## src/rtl/mod_counter_pkg.sv

```systemverilog
// Shared encodings for mod_counter: counting modes and ONESHOT FSM states.
package mod_counter_pkg;

    typedef enum logic [1:0] {
        MODE_WRAP    = 2'b00,
        MODE_SAT     = 2'b01,
        MODE_ONESHOT = 2'b10,
        MODE_RSVD    = 2'b11
    } mode_e;

    typedef enum logic [1:0] {
        IDLE = 2'b00,
        RUN  = 2'b01,
        DONE = 2'b10
    } state_e;

endpackage

```

## src/rtl/mod_counter.sv

```systemverilog
// Up/down modulo counter with 0..limit range, WRAP/SAT/ONESHOT terminal behaviour,
// synchronous load and a registered terminal-count pulse.
module mod_counter
    import mod_counter_pkg::*;
#(
    parameter int unsigned WIDTH = 8
) (
    input  logic             clock,
    input  logic             rst,
    input  logic             en,
    input  logic             dir,
    input  logic [1:0]       mode,
    input  logic [WIDTH-1:0] limit,
    input  logic             load,
    input  logic [WIDTH-1:0] load_val,
    input  logic             start,
    output logic [WIDTH-1:0] count,
    output logic             tc,
    output logic             busy
);

    mode_e            mode_q;
    state_e           state, state_nxt;
    logic [WIDTH-1:0] count_nxt;
    logic             tc_nxt;
    logic             oneshot;
    logic             step;
    logic             at_term;

    assign mode_q  = mode_e'(mode);
    assign oneshot = (mode_q == MODE_ONESHOT);
    // Up-count treats anything at or above limit as terminal so loaded
    // out-of-range values fold back into 0..limit on the next step.
    assign at_term = dir ? (count == '0) : (count >= limit);
    assign step    = oneshot ? (en && (state == RUN)) : en;

    always_comb begin
        count_nxt = count;
        tc_nxt    = 1'b0;
        state_nxt = state;

        if (load) begin
            count_nxt = load_val;
        end else if (step) begin
            if (!at_term) begin
                count_nxt = dir ? (count - WIDTH'(1)) : (count + WIDTH'(1));
            end else begin
                tc_nxt = 1'b1;
                case (mode_q)
                    MODE_SAT:     count_nxt = dir ? '0 : limit;
                    MODE_ONESHOT: count_nxt = count;
                    default:      count_nxt = dir ? limit : '0;
                endcase
            end
        end

        if (!oneshot) begin
            state_nxt = IDLE;
        end else begin
            case (state)
                IDLE, DONE: if (start) state_nxt = RUN;
                RUN:        if (!load && step && at_term) state_nxt = DONE;
                default:    state_nxt = IDLE;
            endcase
        end
    end

    always_ff @(posedge clock or posedge rst) begin
        if (rst) begin
            count <= '0;
            tc    <= 1'b0;
            state <= IDLE;
        end else begin
            count <= count_nxt;
            tc    <= tc_nxt;
            state <= state_nxt;
        end
    end

    assign busy = (state == RUN);

endmodule

```

## config.mk

```make
export PLATFORM = asap7
export DESIGN_NAME = mod_counter
export DESIGN_NICKNAME = d
export VERILOG_FILES = /design/src/rtl/mod_counter_pkg.sv /design/src/rtl/mod_counter.sv
export SDC_FILE = /design/constraint.sdc
export NUM_CORES = 1
export LEC_CHECK = 0
export BUFFER_PORTS_ARGS = -buffer_cell BUFx2_ASAP7_75t_R
export CAP_MARGIN = 40
export CORE_MARGIN = 1.2
export CORE_UTILIZATION = 60
export CORNER = TC
export CTS_CLUSTER_SIZE = 12
export DETAILED_ROUTE_END_ITERATION = 12
export PLACE_DENSITY = 0.95
export SKIP_CTS_REPAIR_TIMING = 1
export SLEW_MARGIN = 10
export SYNTH_ARGS = -nofsm -noshare
export SYNTH_HDL_FRONTEND = slang
export SYNTH_SLANG_ARGS = --single-unit
export TNS_END_PERCENT = 5
```

## constraint.sdc

```tcl
# times in ps, capacitances in fF
create_clock -name clock -period 460 [get_ports clock]
set_input_delay 92 -clock clock [delete_from_list [all_inputs] [get_ports clock]]
set_output_delay 92 -clock clock [all_outputs]
set_load 2 [all_outputs]
```

==> qor.yml, run 1 <==
status: "finished clean"
die_x_um: 8.201
place_ws_ps: 85.30
critPathMostFrequentCell: "AO21x1"
cts_buffers: 3
area_growth_pct: 15.53
wl_per_cell_um: 1.966
grt_pass1_wl_um: 744
io_buffer_count: 33
slowest_stage: "DFFASRHQNx1"
cts_htree_levels: 1
clockBufferDepth: 2
insertion_delay_ps: 40
synth_area_per_cell_sq_um: 0.1246
synth.area.top_cells: "DFFASRHQNx1 (21%), OA21x2 (9.1%), AO21x1 (7.4%)"
fin_ws_ps: 93.68
stdcell_count: 237
synth_comb_area_leader: "compound AO/OA/AOI/OAI gates"
drtPass1Iterations: 4
ys_types: 38
grtUsageTotal_pct: 8.475
drt-initial-drc-count: 63
r2r-start: "count[0]"
period_needed_ps: 366.3
cellPowerDensity_mw_per_mm2: 5795
ant_nets: 0
synthesis.instances: 162
rsz0062_at_grt: "false"
cap_violations: 0
tns_ps: 0
peakVddDrop_mv: 3.740
crit_path_max_fanout: 9
nets: 223
report.final.hold_viol_count: 0
cts_tree: "done"
seq_area_frac_synth_pct: 20.65
cts.sinks: 11
synth_fa_ha_area_share_pct: 1.661
grt_max_degree: 17
min_period_over_period_pct: 79.63
worstPathCellList: "INVx1 -> FAx1 -> AND4x1 -> OA21x2 -> AO21x1 -> XNOR2x2 -> AO21x1 -> OA221x2"
die_area_sq_um: 67.26
yosys.area.top_type: "DFFASRHQNx1"
pin_count: 34
worst_setup_path_start_kind: "flip-flop"
yosysTopAreaCellShare_pct: 20.65
drc: 0
gr-total-overflow: 0
final_cell_mix: "BUFx2 (37), INVx1 (18), OA21x2 (18)"
skew_ps: 2.708
ctsRootBufferMaster: "BUFx2"
path_class: "flip-flop to flip-flop"
num_rows: 20
die_h_um: 8.201
synthSimpleGateAreaFrac_pct: 20.29
hpwl_um: 365.8
ys.flop_type: "DFFASRHQNx1"
design_area_sq_um: 23.33
hold_path_class: "input port to asynchronous set/reset pin"
worst_path_largest_cell_delay_ps: 90
worst_pin_slew_ps: 111.6
final_util_pct: 75.47
cp.arrival_ps: 401
layout_commonest_cell: "BUFx2"
fmax_mhz: 2730
initial_core_util_pct: 65.33
wirelength_um: 466
startpoint: "count[0]"
synth-async-reset-ratio_pct: 100.0
synth-compound-area-share_pct: 38.41
yosys_warnings: 1
slew_headroom_pct: 65.13
diodes: 0
drv_slew: 0
vias: 1790
drive_gt1_share_pct: 46.70
place_area_sq_um: 23.04
ys_ff_latch: 11
coreArea_sq_um: 30.91
dp_cells: 233
cp.required_ps: 495
clk_pin_slew_worst_paths_ps: 21
end_kind: "flip-flop"
leakagePower_nw: 16.05
synthXorXnorAreaFrac_pct: 8.809
place.gp.congestion: 0.5257
syn_area_sq_um: 20.19
grt_pass1_vias: 1647
setup_violations: 0
via_per_inst: 7.553
==> logic make-up after synthesis <==
| family | count (synthesis) |
|---|---|
| other | 1 |
| buffers and inverters | 31 |
| AND/OR/NAND/NOR | 42 |
| XOR/XNOR | 11 |
| flip-flops | 11 |
| AO/OA/AOI/OAI | 64 |
| adder cells (fa/ha/maj) | 2 |
==> worst max-delay path: cells and delay by family (launching register included) <==
family,cells,cell delay (ps)
flip-flops,1,90
adder cells (fa/ha/maj),1,60
AO/OA/AOI/OAI,4,95
XOR/XNOR,1,35
buffers and inverters,1,40
AND/OR/NAND/NOR,1,39
==> synthesized netlist by cell type (all sizes together) (3+ instances only) <==
cell,n
AO31,3
AND2,8
AO221,3
OAI21,4
OA221,3
OA21,18
AO21,17
AND5,5
DFFASRHQN,11
OA211,7
INV,19
AND3,5
OR4,4
AND4,5
OR3,3
BUF,12
XNOR2,9
NAND2,7
==> worst paths after layout <==
check | slack, ps | to | cells past startpoint
max | 94 | count[6] | 8
min | 69 | count[6] | 2
max reg2reg | 94 | count[6] | 8
min reg2reg | 78 | state[1] | 2
max in group asynchronous | 369 | count[1] | 2
min in group clock | 73 | count[1] | 3
==> area by class of cell <==
class                      count  area [sq um]
multi-input combinational    119         13.97
fill                         165         7.582
sequential                    11         4.170
timing repair buffer          33         2.406
tap                           40         1.166
inverter                      19        0.8456
tie                           11        0.4811
clock buffer                   4        0.2916
==> registers in the layout, summed over array words and instances (netlist names) <==
register and flops:
count 8, state 2, tc 1
==> metrics by stage <==
step / hold slack [ps] / total power [mW]
2_1_floorplan: 75.64 / 0.1062
3_3_place_gp: 79.18 / 0.1149
3_5_place_dp: 78.28 / 0.1166
4_1_cts: 69.87 / 0.1342
5_1_grt: 68.51 / 0.1398
6_report: 68.93 / 0.1352
==> routing by layer <==
metal / vias up / share of wire [%] / wire length, um / global-route usage (%)
M1: 648 / - / - / -
M2: 950 / 32 / 148 / 18.41
M3: 173 / 51 / 239 / 18.12
M4: 19 / 12 / 57 / 1.218
M5: 0 / 4.3 / 20 / 3.346
M6: 0 / 0 / 0 / 0
M7: - / 0 / 0 / 0
==> power by group <==
part | total [mW] | internal (mW) | leakage [nW] | switching (mW)
clock network | 0.0179 | 0.00880 | 0.273 | 0.00907
logic | 0.0767 | 0.0413 | 13.9 | 0.0354
registers | 0.0406 | 0.0275 | 1.86 | 0.0131
Power figures use the tool's default switching activity.
==> run 2: changes to the inputs <==
--- a/config.mk
+++ b/config.mk
@@ -8,11 +8,11 @@
 export BUFFER_PORTS_ARGS = -buffer_cell BUFx2_ASAP7_75t_R
 export CAP_MARGIN = 40
 export CORE_MARGIN = 1.2
-export CORE_UTILIZATION = 60
+export CORE_UTILIZATION = 56
 export CORNER = TC
 export CTS_CLUSTER_SIZE = 12
 export DETAILED_ROUTE_END_ITERATION = 12
-export PLACE_DENSITY = 0.95
+export PLACE_DENSITY = 0.92
 export SKIP_CTS_REPAIR_TIMING = 1
 export SLEW_MARGIN = 10
 export SYNTH_ARGS = -nofsm -noshare
==> constraint.sdc (replaced) <==
# times in ps, capacitances in fF
create_clock -name clock -period 365 [get_ports clock]
set_input_delay 73 -clock clock [delete_from_list [all_inputs] [get_ports clock]]
set_output_delay 73 -clock clock [all_outputs]
set_load 2 [all_outputs]
==> qor.yml, run 2 (synthesized netlist as in run 1, its figures left out) <==
wirelength_um: 473
cellPowerDensity_mw_per_mm2: 7276
n_fill_cell: 186
cts.sinks: 11
drc: 0
layout_commonest_cell: "BUFx2"
worst_pin_slew_ps: 95.75
area_growth_pct: 19.28
wl_m4_um: 45
final_cell_mix: "BUFx2 (37), INVx1 (18), OA21x2 (18)"
drt-initial-drc-count: 64
crit_path_max_fanout: 11
die_h_um: 8.404
rr_endpoint: "count[0]"
multiInputGateArea_sq_um: 13.97
clockBufferDepth: 2
cp.arrival_ps: 361
wl_per_cell_um: 1.915
status: "finished clean"
clk_pin_slew_worst_paths_ps: 22
cp.required_ps: 391
m2_length_um: 156
fmax_mhz: 2983
num_rows: 21
largest_reg_flops: 8
r2r-start: "count[6]"
hold_path_class: "input port to asynchronous set/reset pin"
grt_pass1_wl_um: 760
end_kind: "flip-flop"
startpoint: "count[6]"
max_flop_register: "count"
path_class: "flip-flop to flip-flop"
grt_max_degree: 12
io_buffer_count: 33
design_area_sq_um: 24.09
timing.hold.ws_ps: 50.19
vias: 1773
rsz0062_at_grt: "false"
die_x_um: 8.404
drive_gt1_share_pct: 48.78
slew_headroom_pct: 70.08
place.gp.congestion: 0.5171
wl_m3_um: 253
stdcell_count: 247
tns_ps: 0
cts_tree: "done"
insertion_delay_ps: 41
gr-total-overflow: 0
cts_htree_levels: 1
reg2reg_depth: 6
reg2reg_slack_ps: 30
setup_violations: 0
initial_core_util_pct: 59.96
peakVddDrop_mv: 1.914
die_area_sq_um: 70.63
place_area_sq_um: 23.79
coreArea_sq_um: 33.68
worst_setup_path_start_kind: "flip-flop"
diodes: 0
ant_nets: 0
skew_ps: 2.667
layout.area.seq_sq_um: 4.170
hpwl_um: 390.5
via_per_inst: 7.178
crit_end: "count[0]"
reg.largest.list: "count x8, state x2, tc x1"
dp_cells: 243
ctsRootBufferMaster: "BUFx2"
leakagePower_nw: 16.88
drtPass1Iterations: 4
grtUsageTotal_pct: 8.480
report.final.hold_viol_count: 0
min_period_over_period_pct: 91.85
drv_slew: 0
pin_count: 34
cts_buffers: 3
period_needed_ps: 335.3
grt_pass1_vias: 1713
nets: 231
cap_violations: 0
==> run 2: cell count changes in the layout (fill, tap and decap cells not counted) <==
| cell | before | now |
|---|---|---|
| BUFx3 | 0 | 8 |
==> run 2: how the worst min path moves through the flow <==
stage | start | endpoint | slack (ps) | cells past startpoint
3_5_place_dp | state[1] | state[1] | 80 | 2
2_1_floorplan | rst | count[0] | 75 | 1
3_3_place_gp | state[1] | state[1] | 79 | 2
6_report | rst | count[0] | 50 | 2
5_1_grt | rst | tc | 50 | 2
4_1_cts | rst | state[1] | 51 | 2
==> run 2: cell type report <==
| type | count | share of cell area, % |
|---|---|---|
| tap | 42 | 5.085 |
| clock buffer | 4 | 1.211 |
| tie | 11 | 1.998 |
| inverter | 19 | 3.511 |
| multi-input combinational | 119 | 57.99 |
| sequential | 11 | 17.31 |
| timing repair buffer | 41 | 12.89 |
==> run 2: stage by stage <==
step,utilization (%),setup WS (ps),power [mW]
2_1_floorplan,-,39.08,0.1339
3_3_place_gp,70.65,38.15,0.1497
3_5_place_dp,70.65,33.63,0.1517
4_1_cts,71.52,32.54,0.1746
5_1_grt,71.52,19.45,0.1819
6_report,71.52,29.73,0.1753
==> run 2: where the power goes <==
group / switching (mW) / total [mW] / internal [mW]
clock network: 0.0124 / 0.0235 / 0.0111
registers: 0.0103 / 0.0450 / 0.0346
logic: 0.0507 / 0.107 / 0.0561
==> run 2: per-layer routing <==
| layer | share of wire (%) | global-route usage, % |
|---|---|---|
| M2 | 33 | 17.47 |
| M5 | 3.6 | 1.805 |
| M7 | 0 | 0 |
| M4 | 9.5 | 2.147 |
| M3 | 53 | 19.39 |
| M6 | 0 | 0 |
==> run 2: critical path, cell delays in order, from the launching register on <==
cell	delay [ps]
DFFASRHQNx1	90
XOR2x1	38
AND4x1	20
OR3x1	55
OAI21x1	49
AND5x1	50
OR4x1	17
